<file path="src/rtl/cpu_pkg.sv">
// cpu_pkg: shared widths, program length, fetch FSM states and instruction
// field positions for the fetch unit and its buffer.
package cpu_pkg;

  localparam int unsigned PC_W       = 8;
  localparam int unsigned INSTR_W    = 18;
  localparam int unsigned PROG_LEN   = 8;

  // Fetch buffer geometry; count is one bit wider than the pointers.
  localparam int unsigned FIFO_DEPTH = 4;
  localparam int unsigned PTR_W      = 2;
  localparam int unsigned CNT_W      = 3;

  // Instruction layout {op[1:0], a[7:0], b[7:0]}.
  localparam int unsigned OP_MSB = 17;
  localparam int unsigned OP_LSB = 16;
  localparam int unsigned A_MSB  = 15;
  localparam int unsigned A_LSB  = 8;
  localparam int unsigned B_MSB  = 7;
  localparam int unsigned B_LSB  = 0;

  typedef enum logic [1:0] {
    IDLE = 2'd0,
    RUN  = 2'd1,
    HALT = 2'd2
  } fetch_state_e;

  // Pack instruction fields into the default-width word.
  function automatic logic [INSTR_W-1:0] make_instr(input logic [1:0] op,
                                                    input logic [7:0] a,
                                                    input logic [7:0] b);
    return {op, a, b};
  endfunction

endpackage

</file>
<file path="src/rtl/fetch_fifo.sv">
// fetch_fifo: 4-entry buffer with flush and a registered head output.
// Ports:
//   clk, rst_n     clock, async active-low reset
//   flush_i        drop all entries (wins over push/pop)
//   push_i         write push_data_i (ignored when full)
//   push_data_i    entry to write
//   pop_i          retire head entry (ignored when empty)
//   count_o        number of entries held (0..4)
//   valid_o        head_o holds an entry
//   head_o         oldest entry, zero when empty
module fetch_fifo #(
  parameter int unsigned W = 26
) (
  input  logic         clk,
  input  logic         rst_n,
  input  logic         flush_i,
  input  logic         push_i,
  input  logic [W-1:0] push_data_i,
  input  logic         pop_i,
  output logic [2:0]   count_o,
  output logic         valid_o,
  output logic [W-1:0] head_o
);
  import cpu_pkg::*;

  logic [W-1:0]       mem_q [FIFO_DEPTH];
  logic [PTR_W-1:0]   wr_ptr_q, wr_ptr_d;
  logic [PTR_W-1:0]   rd_ptr_q, rd_ptr_d;
  logic [CNT_W-1:0]   count_q, count_d;
  logic               vld_q, vld_d;
  logic [W-1:0]       head_q, head_d;
  logic               push_en, pop_en;

  // Pointer/count update and look-ahead of the next head entry.
  always_comb begin
    push_en  = push_i && (count_q != CNT_W'(FIFO_DEPTH)) && !flush_i;
    pop_en   = pop_i && (count_q != '0) && !flush_i;
    wr_ptr_d = push_en ? PTR_W'(wr_ptr_q + 1'b1) : wr_ptr_q;
    rd_ptr_d = pop_en  ? PTR_W'(rd_ptr_q + 1'b1) : rd_ptr_q;
    count_d  = CNT_W'(count_q + CNT_W'(push_en) - CNT_W'(pop_en));
    if (flush_i) begin
      wr_ptr_d = '0;
      rd_ptr_d = '0;
      count_d  = '0;
    end
    vld_d = (count_d != '0);
    // The next head may be the entry being written this very edge.
    if (count_d == '0) begin
      head_d = '0;
    end else if (push_en && (rd_ptr_d == wr_ptr_q)) begin
      head_d = push_data_i;
    end else begin
      head_d = mem_q[rd_ptr_d];
    end
  end

  // Storage array, no reset needed.
  always_ff @(posedge clk) begin
    if (push_en) begin
      mem_q[wr_ptr_q] <= push_data_i;
    end
  end

  // Control and head registers.
  always_ff @(posedge clk or negedge rst_n) begin
    if (!rst_n) begin
      wr_ptr_q <= '0;
      rd_ptr_q <= '0;
      count_q  <= '0;
      vld_q    <= 1'b0;
      head_q   <= '0;
    end else begin
      wr_ptr_q <= wr_ptr_d;
      rd_ptr_q <= rd_ptr_d;
      count_q  <= count_d;
      vld_q    <= vld_d;
      head_q   <= head_d;
    end
  end

  assign count_o = count_q;
  assign valid_o = vld_q;
  assign head_o  = head_q;

endmodule

</file>
<file path="src/rtl/fetch_unit.sv">
// fetch_unit: credit-limited instruction fetch from a 1-cycle registered
// instruction memory into a 4-entry buffer feeding a valid/ready decode stage.
// Ports:
//   clk, rst_n      clock, async active-low reset
//   start_i         begin fetching at pc 0 (IDLE only)
//   pc_o            instruction-memory address
//   instr_i         memory data for the previous cycle's pc_o
//   redirect_i      flush and restart at redirect_pc_i (RUN/HALT only)
//   redirect_pc_i   redirect target; >= PROG_LEN halts instead
//   valid_o         instr_o/pc_out_o hold a fetched instruction
//   ready_i         downstream accepts when valid_o && ready_i
//   instr_o         fetched instruction
//   pc_out_o        pc of instr_o
//   halted_o        HALT with buffer and pipe empty (combinational)
module fetch_unit #(
  parameter int unsigned PC_W     = cpu_pkg::PC_W,
  parameter int unsigned INSTR_W  = cpu_pkg::INSTR_W,
  parameter int unsigned PROG_LEN = cpu_pkg::PROG_LEN
) (
  input  logic               clk,
  input  logic               rst_n,
  input  logic               start_i,
  output logic [PC_W-1:0]    pc_o,
  input  logic [INSTR_W-1:0] instr_i,
  input  logic               redirect_i,
  input  logic [PC_W-1:0]    redirect_pc_i,
  output logic               valid_o,
  input  logic               ready_i,
  output logic [INSTR_W-1:0] instr_o,
  output logic [PC_W-1:0]    pc_out_o,
  output logic               halted_o
);
  import cpu_pkg::*;

  localparam int unsigned       ENT_W   = PC_W + INSTR_W;
  localparam logic [PC_W-1:0]   LAST_PC = PC_W'(PROG_LEN - 1);
  localparam logic [CNT_W-1:0]  CREDITS = CNT_W'(FIFO_DEPTH);

  fetch_state_e      state_q, state_d;
  logic [PC_W-1:0]   pc_q, pc_d;
  logic              s1_vld_q, s1_vld_d;   // pc_o is a live issue this cycle
  logic              s2_vld_q, s2_vld_d;   // instr_i is live this cycle
  logic [PC_W-1:0]   s2_pc_q, s2_pc_d;

  logic              fifo_flush, fifo_push, fifo_pop, fifo_vld;
  logic [ENT_W-1:0]  fifo_head;
  logic [2:0]        fifo_count;
  logic [CNT_W-1:0]  occupied;
  logic              credit_ok;
  logic [PC_W-1:0]   next_pc;
  logic              redir_ok;

  // Next state, pc issue and in-flight pipe.
  always_comb begin
    state_d    = state_q;
    pc_d       = pc_q;
    s1_vld_d   = 1'b0;
    s2_vld_d   = s1_vld_q;
    s2_pc_d    = pc_q;
    fifo_flush = 1'b0;

    // Every issued pc owns a buffer slot until it is popped.
    occupied  = CNT_W'(fifo_count + CNT_W'(s1_vld_q) + CNT_W'(s2_vld_q));
    credit_ok = (occupied < CREDITS);
    next_pc   = PC_W'(pc_q + 1'b1);
    redir_ok  = (32'(redirect_pc_i) < PROG_LEN);

    if ((state_q != IDLE) && redirect_i) begin
      fifo_flush = 1'b1;
      s2_vld_d   = 1'b0;
      if (redir_ok) begin
        pc_d     = redirect_pc_i;
        s1_vld_d = 1'b1;
        state_d  = (redirect_pc_i == LAST_PC) ? HALT : RUN;
      end else begin
        state_d  = HALT;
      end
    end else begin
      case (state_q)
        IDLE: begin
          if (start_i) begin
            pc_d     = '0;
            s1_vld_d = 1'b1;
            state_d  = (LAST_PC == '0) ? HALT : RUN;
          end
        end
        RUN: begin
          if (credit_ok) begin
            pc_d     = next_pc;
            s1_vld_d = 1'b1;
            if (next_pc == LAST_PC) begin
              state_d = HALT;
            end
          end
        end
        HALT: begin
          state_d = HALT;
        end
        default: begin
          state_d = IDLE;
        end
      endcase
    end
  end

  // State and pipe registers.
  always_ff @(posedge clk or negedge rst_n) begin
    if (!rst_n) begin
      state_q  <= IDLE;
      pc_q     <= '0;
      s1_vld_q <= 1'b0;
      s2_vld_q <= 1'b0;
      s2_pc_q  <= '0;
    end else begin
      state_q  <= state_d;
      pc_q     <= pc_d;
      s1_vld_q <= s1_vld_d;
      s2_vld_q <= s2_vld_d;
      s2_pc_q  <= s2_pc_d;
    end
  end

  assign fifo_push = s2_vld_q;
  assign fifo_pop  = fifo_vld && ready_i;

  fetch_fifo #(
    .W (ENT_W)
  ) u_fifo (
    .clk         (clk),
    .rst_n       (rst_n),
    .flush_i     (fifo_flush),
    .push_i      (fifo_push),
    .push_data_i ({s2_pc_q, instr_i}),
    .pop_i       (fifo_pop),
    .count_o     (fifo_count),
    .valid_o     (fifo_vld),
    .head_o      (fifo_head)
  );

  assign pc_o     = pc_q;
  assign valid_o  = fifo_vld;
  assign pc_out_o = fifo_head[ENT_W-1 -: PC_W];
  assign instr_o  = fifo_head[INSTR_W-1:0];
  assign halted_o = (state_q == HALT) && (fifo_count == '0) && !s1_vld_q && !s2_vld_q;

endmodule

</file>
<file path="config.mk">
export PLATFORM = ihp-sg13g2
export DESIGN_NAME = fetch_unit
export DESIGN_NICKNAME = d
export VERILOG_FILES = /design/src/rtl/cpu_pkg.sv /design/src/rtl/fetch_fifo.sv /design/src/rtl/fetch_unit.sv
export SDC_FILE = /design/constraint.sdc
export NUM_CORES = 1
export LEC_CHECK = 0
export BUFFER_PORTS_ARGS = -buffer_cell sg13g2_buf_2
export CORE_ASPECT_RATIO = 1.25
export CORE_MARGIN = 24
export CORE_UTILIZATION = 43
export CTS_CLUSTER_SIZE = 4
export DETAILED_ROUTE_END_ITERATION = 8
export SLEW_MARGIN = 20
export SYNTH_ARGS = -nofsm -noshare
export SYNTH_HDL_FRONTEND = slang
export SYNTH_SLANG_ARGS = --single-unit
</file>
<file path="constraint.sdc">
create_clock -name clk -period 1.6 [get_ports clk]
set_input_delay 0.24 -clock clk [delete_from_list [all_inputs] [get_ports clk]]
set_output_delay 0.24 -clock clk [all_outputs]
set_load 0.005 [all_outputs]
</file>
# ---- Yosys cells after proc, flatten, opt, wreduce, memory -nomap -nowiden
# Memories as Yosys holds them, arrays and structs flattened.
# Cells that the tools add are included.
dict set report totals {
  mem_count 1
  elab_cells 81
  mem_bits_ro 0
  ff_bits 54
  latch_bits 0
  inputBits 31
  out_inout_bits 36
  mem_bits_rw 104
}
dict set report op_classes {
  div_mod_pow 0
  n_reduce_logical 23
  n_shift 0
  eq_ne 10
  bitwise 0
  multipliers 0
  order_cmp 2
  addsub 7
  mux 28
}
# memory depth word_bits rd rd_ports_with_merged_regs wr line
set mem_list {}
lappend mem_list {u_fifo.mem_q 4 26 1 0 1 fetch_fifo.sv:26} ;# logic [W-1:0] mem_q [FIFO_DEPTH];
# operator count
set ops {}
lappend ops {{two-way mux 26 bit} 2}
lappend ops {{two-way mux 8 bit} 4}
lappend ops {{two-way mux 2 bit} 10}
lappend ops {{== test 8 x 3 -> 1 bit, second input constant} 2}
lappend ops {{case mux 8 bit (2 select lines)} 1}
lappend ops {{!= test 3 bit, second input constant} 4}
lappend ops {{logical AND 1 bit} 10}
lappend ops {{adder 3 x 1 -> 3 bit} 3}
lappend ops {{nonzero test 3 bit} 3}
lappend ops {{adder 8 x 1 -> 8 bit, second input constant} 1}
lappend ops {{less-than comparator 8 x 4 -> 1 bit, second input constant} 1}
lappend ops {{two-way mux 1 bit} 8}
lappend ops {{logical NOT 3 bit} 2}
lappend ops {{case mux 2 bit (3 select lines)} 1}
lappend ops {{adder 2 x 1 -> 2 bit, second input constant} 2}
lappend ops {{AND reduction 4 bit} 1}
lappend ops {{nonzero test 2 bit} 2}
lappend ops {{logical NOT 1 bit} 3}
lappend ops {{less-than comparator 3 bit, second input constant} 1}
lappend ops {{two-way mux 3 bit} 1}
lappend ops {{AND reduction 3 bit} 1}
lappend ops {{subtractor 3 x 1 -> 3 bit} 1}
lappend ops {{== test 2 x 1 -> 1 bit, second input constant} 1}
lappend ops {{== test 2 bit} 1}
lappend ops {{4 further kinds} 4}

# ---- Depth between registers and ports, before layout
# Gate-level depths: netlist of the first run.
dict set report depth {
  depth_word 11
  mapped_depth 11
  depth_no_buf 6
}

# ---- Cells and area by module
# A second synthesis of the first run with hierarchy kept.
dict set report hier_totals {
  cells_unflattened 652
  area_unflattened_um2 13716.6
}
# module cells_each seq_area_each_um2 n_inst area_per_inst_um2
set by_module_without_submodules {}
lappend by_module_without_submodules {fetch_fifo 537 6760.5 1 11771.8}
lappend by_module_without_submodules {fetch_unit 115 979.8 1 1944.8}

# ---- Least setup slack after synthesis of the first run
# OpenSTA, ideal clock, no wires.
dict set report synth_timing {
  path_type {flip-flop to flip-flop}
  from {register u_fifo.count_q[0] (netlist: u_fifo.count_o[0])}
  to {register u_fifo.head_q[10] (netlist: u_fifo.head_o[10])}
  n_path_buf 5
  setup_time_ns 0.121
  synth_period_minus_slack_ns 1.416
  arrival_time_ns 1.294
  setup_slack_ns 0.184
  path_stages_with_launch 12
  required_time_ns 1.479
  cell_sequence {dfrbpq_1 > buf_8 > or3_1 > buf_8 > a21o_1 > a21o_1 > a221oi_1 > buf_4 > nand2b_2 > buf_8 > buf_16 > o21ai_1}
}
dict set report synth_between {
  elab_chain_len 9
  elab_cells_between_ends 17
  cone_classes {add/sub (2); eq/ne (2); mux (5); reduce/logical (7); memory (1)}
}
# element line
set synth_rtl {}
lappend synth_rtl {{start, declared} fetch_fifo.sv:29} ;# logic [CNT_W-1:0] count_q, count_d;
lappend synth_rtl {{start signal, assigned} fetch_fifo.sv:75} ;# count_q <= count_d;
lappend synth_rtl {{parallel branches: the longest is 8 deep, another holds adder 3 x 1 -> 3 bit} -}
lappend synth_rtl {{two-way mux 26 bit (*)} fetch_fifo.sv:48} ;# if (count_d == '0) begin
lappend synth_rtl {{named net u_fifo.head_d[10]} fetch_fifo.sv:31} ;# logic [W-1:0] head_q, head_d;
lappend synth_rtl {{end signal, assigned} fetch_fifo.sv:71} ;# head_q <= '0;
lappend synth_rtl {{end signal, assigned} fetch_fifo.sv:77} ;# head_q <= head_d;
lappend synth_rtl {{end, declared} fetch_fifo.sv:31}
# Mark *: on every way through the listed nets, which the timed path passes.
# A chain may end at the register's enable or synchronous reset.

# ---- Final worst setup path of the first run
dict set report layout_timing {
  from {register u_fifo.count_q[1] (netlist: u_fifo.count_o[1])}
  to {register u_fifo.head_q[0] (netlist: u_fifo.head_o[0])}
}
# Same word-level chain as after synthesis.

==> summary.md, run 1 <==
| Metric | Value |
|---|---|
| Status | `finished, violations left` |
| Failing checks | `fanout limit` |
| CP max stage cell | `or3_1` |
| WL Metal3 | `about 10000 um` |
| Tmin final | `approximately 1500 ps` |
| Global Route Metal3 Usage | `0.0976` |
| Total iterations of the first detailed-routing run | `4` |
| Setup violators final | `0` |
| Total track usage | `0.0666` |
| PD cells | `928 nW/um^2` |
| 1st-iter DRT viols | `about 350` |
| Footprint of the multi-input gates | `about 4700 um^2` |
| Core Box Area | `a little over 30000 um^2` |
| GRT Max-Usage Layer | `Metal2` |
| CP cell instances | `or3_1 > a21o_1 > a21o_1 > a221oi_1 > buf_2 > nand2b_2 > buf_4 > o21ai_1` |
| Vias in the first global route | `between 5000 and 6000` |
| Max_slew headroom | `0.894` |
| Crit end category | `flip-flop` |
| Filler Cell Count | `around 1600` |
| Initial Utilization | `0.438` |
| Synth warn | `1` |
| Overflow after GRT | `0` |
| Seq. cell area | `a little under 8000 um^2` |
| Initial antenna violation count | `0` |
| Slew @ Worst Pin | `roughly 270 ps` |
| Clock Latency Late Sink | `around 370 ps` |
| Detailed-route DRC error count | `0` |
| Width of the die | `between 200 and 250 um` |
| Metal4 usage | `0.000536` |
| # Taps | `0` |
| Max Clock Skew | `4.84 ps` |
| Die Y | `roughly 240 um` |
| Post-Synthesis Cell Area | `around 13000 um^2` |
| Crit path DAT | `roughly 1800 ps` |
| Share of cells above drive strength 1 | `0.171` |
| Final wirelength | `around 24000 um` |
| Period Utilization, post-route | `0.956` |
| TritonCTS Buffers | `between 40 and 50` |
| CTS tree | `done` |
| CP Class | `flip-flop to flip-flop` |
| Vias | `~5400` |
| Antenna Cells | `0` |
| DP HPWL | `17600 um` |
| Critical Path Max Stage Delay | `roughly 210 ps` |
| CTS sink cnt | `158` |
| CTS Root Cell | `buf_8` |
| Sequential area share after synthesis | `0.584` |
| Final net count | `around 930` |
| CTS Buffer Depth | `3` |
| Final hold slack | `~75 ps` |
| #FFs+latches synth | `158` |
| Crit Path Max Fanout | `8` |
| Max Cap Viol | `0` |
| Slew Limit Fails | `0` |
| Worst setup SP type | `flip-flop` |
| Per-cell routed wire length | `between 20 and 30 um` |
| Global routing usage on Metal2 | `0.178` |
| Row cnt | `51` |
| Worst EP required | `around 1900 ps` |
| Max-fanout violation count | `1` |
| Pin count of the biggest net entering global routing | `17` |
| Clock-pin slew on the worst setup and hold paths | `about 30 ps` |
| H-tree depth | `5` |
| Worst IR Drop VDD | `between 20 and 25 mV` |
| Area grow syn2layout | `22.5%` |
| Cells after Synth | `between 600 and 700` |
| I/O Pins | `67` |
| Final antenna-violating net count | `0` |
| Max Clk Rate | `654 MHz` |
| Vias per cell | `approximately 6` |
| Top cell type's share of synthesized area | `0.584` |
| Yosys cell types | `34` |
| Routability Congestion | `between 0.5 and 0.6` |
| Metal4 routed WL | `790 um` |
| Final hold violation count | `0` |
| Synth area leader | `dfrbpq_1` |
| Mean Syn Cell Area | `about 20 um^2` |
| Die area | `~50000 um^2` |
| Setup TNS | `0 ps` |
| Global-route wire length before repair | `between 30000 and 40000 um` |
| Final core utilization | `0.536` |
| Leak pwr | `989 nW` |
| Metal2 wire length | `~13000 um` |
| Top cells by area, synth | `dfrbpq_1, mux2_1, o21ai_1, nand3_1, a22oi_1` |
| Port bufs | `66` |
| Type of the tightest min-delay check | `input port to flip-flop` |
| CP dominant cell by count | `a21o_1` |
per-layer routing:
layer / share of wire / vias up
Metal3: 0.42 / 135
Metal2: 0.55 / 2460
Metal1: - / 2791
Metal5: 0 / -
Metal4: 0.032 / 0
metrics by stage:
step	worst slack (ps)	cell area, um^2	total power, W	instances
finish	70.4	16200	0.0151	895
global route	-8.62	16200	0.0157	895
CTS	28.4	16100	0.0151	891
detailed placement	-43.9	14600	0.0108	836
global placement	3.38	14600	0.0107	836
floorplan	184	14000	0.00993	752
cells in the final DEF (no fill, tap or decap), drive strengths merged:
cell | Yosys | routed
nand4 | 2 | 2
nand3b | 3 | 3
o21ai | 97 | 97
nor4 | 6 | 6
nor2b | 2 | 2
a22oi | 28 | 28
or3 | 1 | 1
or2 | 5 | 5
and2 | 6 | 6
a21oi | 17 | 17
a21o | 5 | 5
nor2 | 15 | 15
nor3 | 8 | 8
tiehi | 1 | 104
and4 | 1 | 1
a221oi | 3 | 3
dfrbpq | 158 | 158
nand3 | 43 | 43
nand2b | 30 | 30
nand2 | 14 | 14
inv | 39 | 41
and3 | 2 | 2
mux2 | 105 | 105
buf | 53 | 194
xnor2 | 5 | 5
final timing paths:
check	startpoint	to	slack (ps)	depth (start not counted)
worst max-delay path	u_fifo.count_o[1]$_DFF_PN0_	u_fifo.head_o[0]$_DFF_PN0_	70	8
worst min-delay path	instr_i[2]	u_fifo.head_o[2]$_DFF_PN0_	70	3
worst max register to register	u_fifo.count_o[1]$_DFF_PN0_	u_fifo.head_o[0]$_DFF_PN0_	70	8
worst min register to register	pc_o[3]$_DFFE_PN0P_	s2_pc_q[3]$_DFF_PN0_	260	0
max in group asynchronous	rst_n	u_fifo.head_o[5]$_DFF_PN0_	1090	3
min in group asynchronous	rst_n	pc_o[7]$_DFFE_PN0P_	80	1
flip-flops by register name (all words and copies together), names as in the netlist:
| name | cells |
|---|---|
| u_fifo.mem_q | 104 |
| u_fifo.wr_ptr_q | 2 |
| u_fifo.count_o | 3 |
| state_q | 2 |
| u_fifo.head_o | 26 |
| fifo_push | 1 |
| u_fifo.valid_o | 1 |
| pc_o | 8 |
| u_fifo.rd_ptr_q | 2 |
| s2_pc_q | 8 |
| s1_vld_q | 1 |
Yosys cell counts:
cell / instances
nor2_1: 15
nor4_1: 6
a221oi_1: 3
nor3_1: 7
buf_8: 5
and3_1: 1
xnor2_1: 5
o21ai_1: 97
or2_1: 5
and2_1: 6
inv_1: 39
a21o_1: 5
nand3b_1: 3
and4_1: 1
dfrbpq_1: 158
nor2b_1: 2
buf_4: 3
mux2_1: 105
a21oi_1: 15
nand3_1: 43
nand2_2: 1
tiehi: 1
nor3_2: 1
nand2b_2: 1
buf_2: 16
a21oi_2: 2
nand2b_1: 29
buf_16: 2
and3_2: 1
or3_1: 1
buf_1: 27
nand2_1: 13
nand4_1: 2
a22oi_1: 28
kinds of logic (layout without fill, tap and decap cells):
logic type / count (synthesis) / count (layout) / synth area share
flops: 158 / 158 / 0.584
compound gates: 150 / 150 / 0.110
simple gates: 138 / 138 / 0.0949
mux: 105 / 105 / 0.144
buf+inv: 92 / 235 / 0.0608
xor+xnor: 5 / 5 / 0.00548
other cells: 1 / 104 / 0.000548
report_power, final:
part	switching [W]	internal, W
Sequential	0.000555	0.00744
Clock	0.00130	0.00296
Combinational	0.00133	0.00146
Total	0.00319	0.0119
timing repair:
item,4_1_cts,5_1_grt
pin swaps,0,5
setup buffers,4,5
resized for setup,2,11
hold buffers,0,0
setup endpoints to repair,24,76
area by class of cell:
| cell class | instances | area share |
|---|---|---|
| Multi-Input combinational cell | 398 | 0.290 |
| Sequential cell | 158 | 0.477 |
| Timing Repair Buffer | 145 | 0.0795 |
| Clock buffer | 49 | 0.0927 |
| Tie cell | 104 | 0.0465 |
| Clock inverter | 2 | 0.000671 |
| Inverter | 39 | 0.0131 |
worst max-delay path: cells and delay by family, from the launching register on:
family	cells	cell delay [ps]
AOI/OAI and AO/OA	4	550
and+or+nand+nor	2	360
buffers and inverters	2	300
DFF	1	190
No activity file was read; power rests on OpenSTA's default activity.
==> run 2: changes to the inputs <==
--- a/config.mk
+++ b/config.mk
@@ -5,12 +5,13 @@
 export SDC_FILE = /design/constraint.sdc
 export NUM_CORES = 1
 export LEC_CHECK = 0
-export BUFFER_PORTS_ARGS = -buffer_cell sg13g2_buf_2
 export CORE_ASPECT_RATIO = 1.25
 export CORE_MARGIN = 24
 export CORE_UTILIZATION = 43
 export CTS_CLUSTER_SIZE = 4
 export DETAILED_ROUTE_END_ITERATION = 8
+export DONT_BUFFER_PORTS = 1
+export MAX_ROUTING_LAYER = Metal4
 export SLEW_MARGIN = 20
 export SYNTH_ARGS = -nofsm -noshare
 export SYNTH_HDL_FRONTEND = slang
==> summary.md, run 2 (synthesis results as in run 1) <==
| Metric | Value |
|---|---|
| Detailed-route DRC error count | `0 (unchanged)` |
| Initial antenna violation count | `0 (unchanged)` |
| Width of the die | `205 um (unchanged)` |
| Worst R2R End | `u_fifo.head_o[23]$_DFF_PN0_` |
| CTS Buffer Depth | `3 (unchanged)` |
| Crit path DAT | `1720 ps (-60 ps)` |
| I/O Pins | `67 (unchanged)` |
| Commonest non-fill, non-tap cell in the layout | `dfrbpq_1` |
| TritonCTS Buffers | `49 (unchanged)` |
| CTS Root Cell | `buf_8` |
| Setup violators final | `0 (unchanged)` |
| Vias in the first global route | `5407 (-1.7%)` |
| Leak pwr | `998 nW (+0.93%)` |
| Buf/Inv on CP | `2 (unchanged)` |
| 1st-iter DRT viols | `338 (-2.3%)` |
| Crit Path Max Fanout | `7 (-1)` |
| Largest register FFs | `104 (unchanged)` |
| Metal2 wire length | `12900 um (-4.3%)` |
| Final hold slack | `-12.3 ps (-86.8 ps)` |
| Final antenna-violating net count | `0 (unchanged)` |
| Max Clk Rate | `656 MHz (+0.34%)` |
| Design area | `16100 um^2 (-1.0%)` |
| CP dominant cell by count | `a21o_1` |
| Antenna Cells | `0 (unchanged)` |
| Share of cells above drive strength 1 | `0.0945 (-0.0764)` |
| Failing checks | `hold timing, fanout limit` |
| Slew Limit Fails | `0 (unchanged)` |
| Biggest register | `u_fifo.mem_q` |
| Total iterations of the first detailed-routing run | `4 (unchanged)` |
| Final hold violation count | `28 (+28)` |
| DP HPWL | `16900 um (-3.9%)` |
| Worst EP required | `1790 ps (-60 ps)` |
| Initial Utilization | `0.438 (unchanged)` |
| Vias per cell | `6.19 (+2.9%)` |
| CTS sink cnt | `158 (unchanged)` |
| Period Utilization, post-route | `0.953 (-0.00324)` |
| Row cnt | `51 (unchanged)` |
| Top delay family on crit path | `compound AO/OA/AOI/OAI gates` |
| RSZ-0062 raised after global routing | `true` |
| Global-route wire length before repair | `37600 um (-1.8%)` |
| Die area | `50100 um^2 (unchanged)` |
| Slew @ Worst Pin | `460 ps (+194 ps)` |
| Status | `finished, violations left` |
| Max-fanout violation count | `3 (+2)` |
| Cells after DPL | `766 (-8.4%)` |
| Per-cell routed wire length | `28.2 um (+3.5%)` |
| PD cells | `928 nW/um^2 (about the same)` |
| Final wirelength | `24200 um (-0.90%)` |
| Overflow after GRT | `0 (unchanged)` |
| Worst R2R Path Depth | `8 (unchanged)` |
| Dpl cell area | `14000 um^2 (-4.4%)` |
| Metal4 routed WL | `741 um (-6.2%)` |
| CP Class | `flip-flop to flip-flop` |
| Most frequent cells in the layout | `dfrbpq_1, mux2_1, tiehi` |
| H-tree depth | `5 (unchanged)` |
| WL Metal3 | `10500 um (+4.0%)` |
| CP cell instances | `or3_1 > a21o_1 > a21o_1 > a221oi_1 > buf_4 > buf_1 > nand3_1 > o21ai_1` |
| CTS tree | `done` |
| # Taps | `0 (unchanged)` |
| R2r startpoint | `u_fifo.count_o[0]$_DFF_PN0_` |
| Total power | `0.0149 W (-1.0%)` |
| CP max stage cell | `a221oi_1` |
| Routability Congestion | `0.633 (+22%)` |
| Max_slew headroom | `0.817 (-0.0773)` |
| Fin cells | `857 (-4.2%)` |
| Vias | `5307 (-1.5%)` |
| Total track usage | `0.0907 (+0.0241)` |
| Die Y | `244 um (unchanged)` |
| Worst IR Drop VDD | `10.2 mV (-50%)` |
| Pin count of the biggest net entering global routing | `55 (+38)` |
| Final net count | `888 (-4.1%)` |
| Clock Latency Late Sink | `380 ps (about the same)` |
| Core Box Area | `30300 um^2 (unchanged)` |
| Area grow syn2layout | `21.2%` |
| Tmin final | `1520 ps (-5.19 ps)` |
| Port bufs | `0 (-100%)` |
| FF-to-FF setup slack | `80 ps (about the same)` |
| Critical Path Max Stage Delay | `220 ps (about the same)` |
| Type of the tightest min-delay check | `input port to asynchronous set/reset pin` |
| Crit end category | `flip-flop` |
| Worst setup SP type | `flip-flop` |
| Final core utilization | `0.530 (-0.00552)` |
| Max Cap Viol | `0 (unchanged)` |
| Max Clock Skew | `18.0 ps (+13.2 ps)` |
| Clock-pin slew on the worst setup and hold paths | `30 ps (about the same)` |
==> run 2: cell count changes in the layout (fill, tap and decap cells not counted), sizes merged <==
cell / before / now
dlygate4sd3: 0 / 25
buf: 194 / 131
==> run 2: timing repair <==
item | 4_1_cts | 5_1_grt
pin swaps | 0 | 3
endpoints found under the setup margin | 1 | 95
hold endpoints to repair | 88 | 18
setup buffers | 0 | 16
resized for setup | 1 | 18
hold buffers | 21 | 4
==> run 2: through the flow <==
| step | setup WS [ps] | hold slack (ps) | TNS [ps] |
|---|---|---|---|
| final | 75.6 | -12.3 | 0 |
| after global routing | -33.8 | 7.58 | -78.5 |
| after CTS | 3.61 | 0.0559 | 0 |
| after detailed placement | 0.277 | 287 | 0 |
| after global placement | 66.5 | 280 | 0 |
| after floorplan | 184 | 208 | 0 |
==> run 2: layout make-up <==
type,count,area (um^2)
fillers,1628,14200
flip-flops and latches,158,7740
clock buffers,49,1500
clock inverters,2,10.9
multi-input cells,398,4700
tie cells,104,755
repair buffers,107,1130
inverters,39,212
==> run 2: how the worst max path moves through the flow <==
stage	from	end	slack, ps	cells past startpoint
after global routing	u_fifo.count_o[0]$_DFF_PN0_	u_fifo.head_o[22]$_DFF_PN0_	-30	8
after floorplan	u_fifo.count_o[0]$_DFF_PN0_	u_fifo.head_o[10]$_DFF_PN0_	180	11
final	u_fifo.count_o[0]$_DFF_PN0_	u_fifo.head_o[23]$_DFF_PN0_	80	8
after global placement	ready_i	u_fifo.head_o[7]$_DFF_PN0_	70	8
after CTS	u_fifo.valid_o$_DFF_PN0_	u_fifo.head_o[11]$_DFF_PN0_	4	8
after detailed placement	ready_i	u_fifo.head_o[11]$_DFF_PN0_	0.3	8
==> run 2: power by group <==
group	internal, W	switching [W]
clock network	0.00296	0.00131
logic	0.00133	0.00126
registers	0.00744	0.000583
==> run 2: metal layers <==
metal	share of wire	global-route usage
Metal2	0.53	0.167
Metal3	0.44	0.102
Metal4	0.031	0
Metal5	0	-
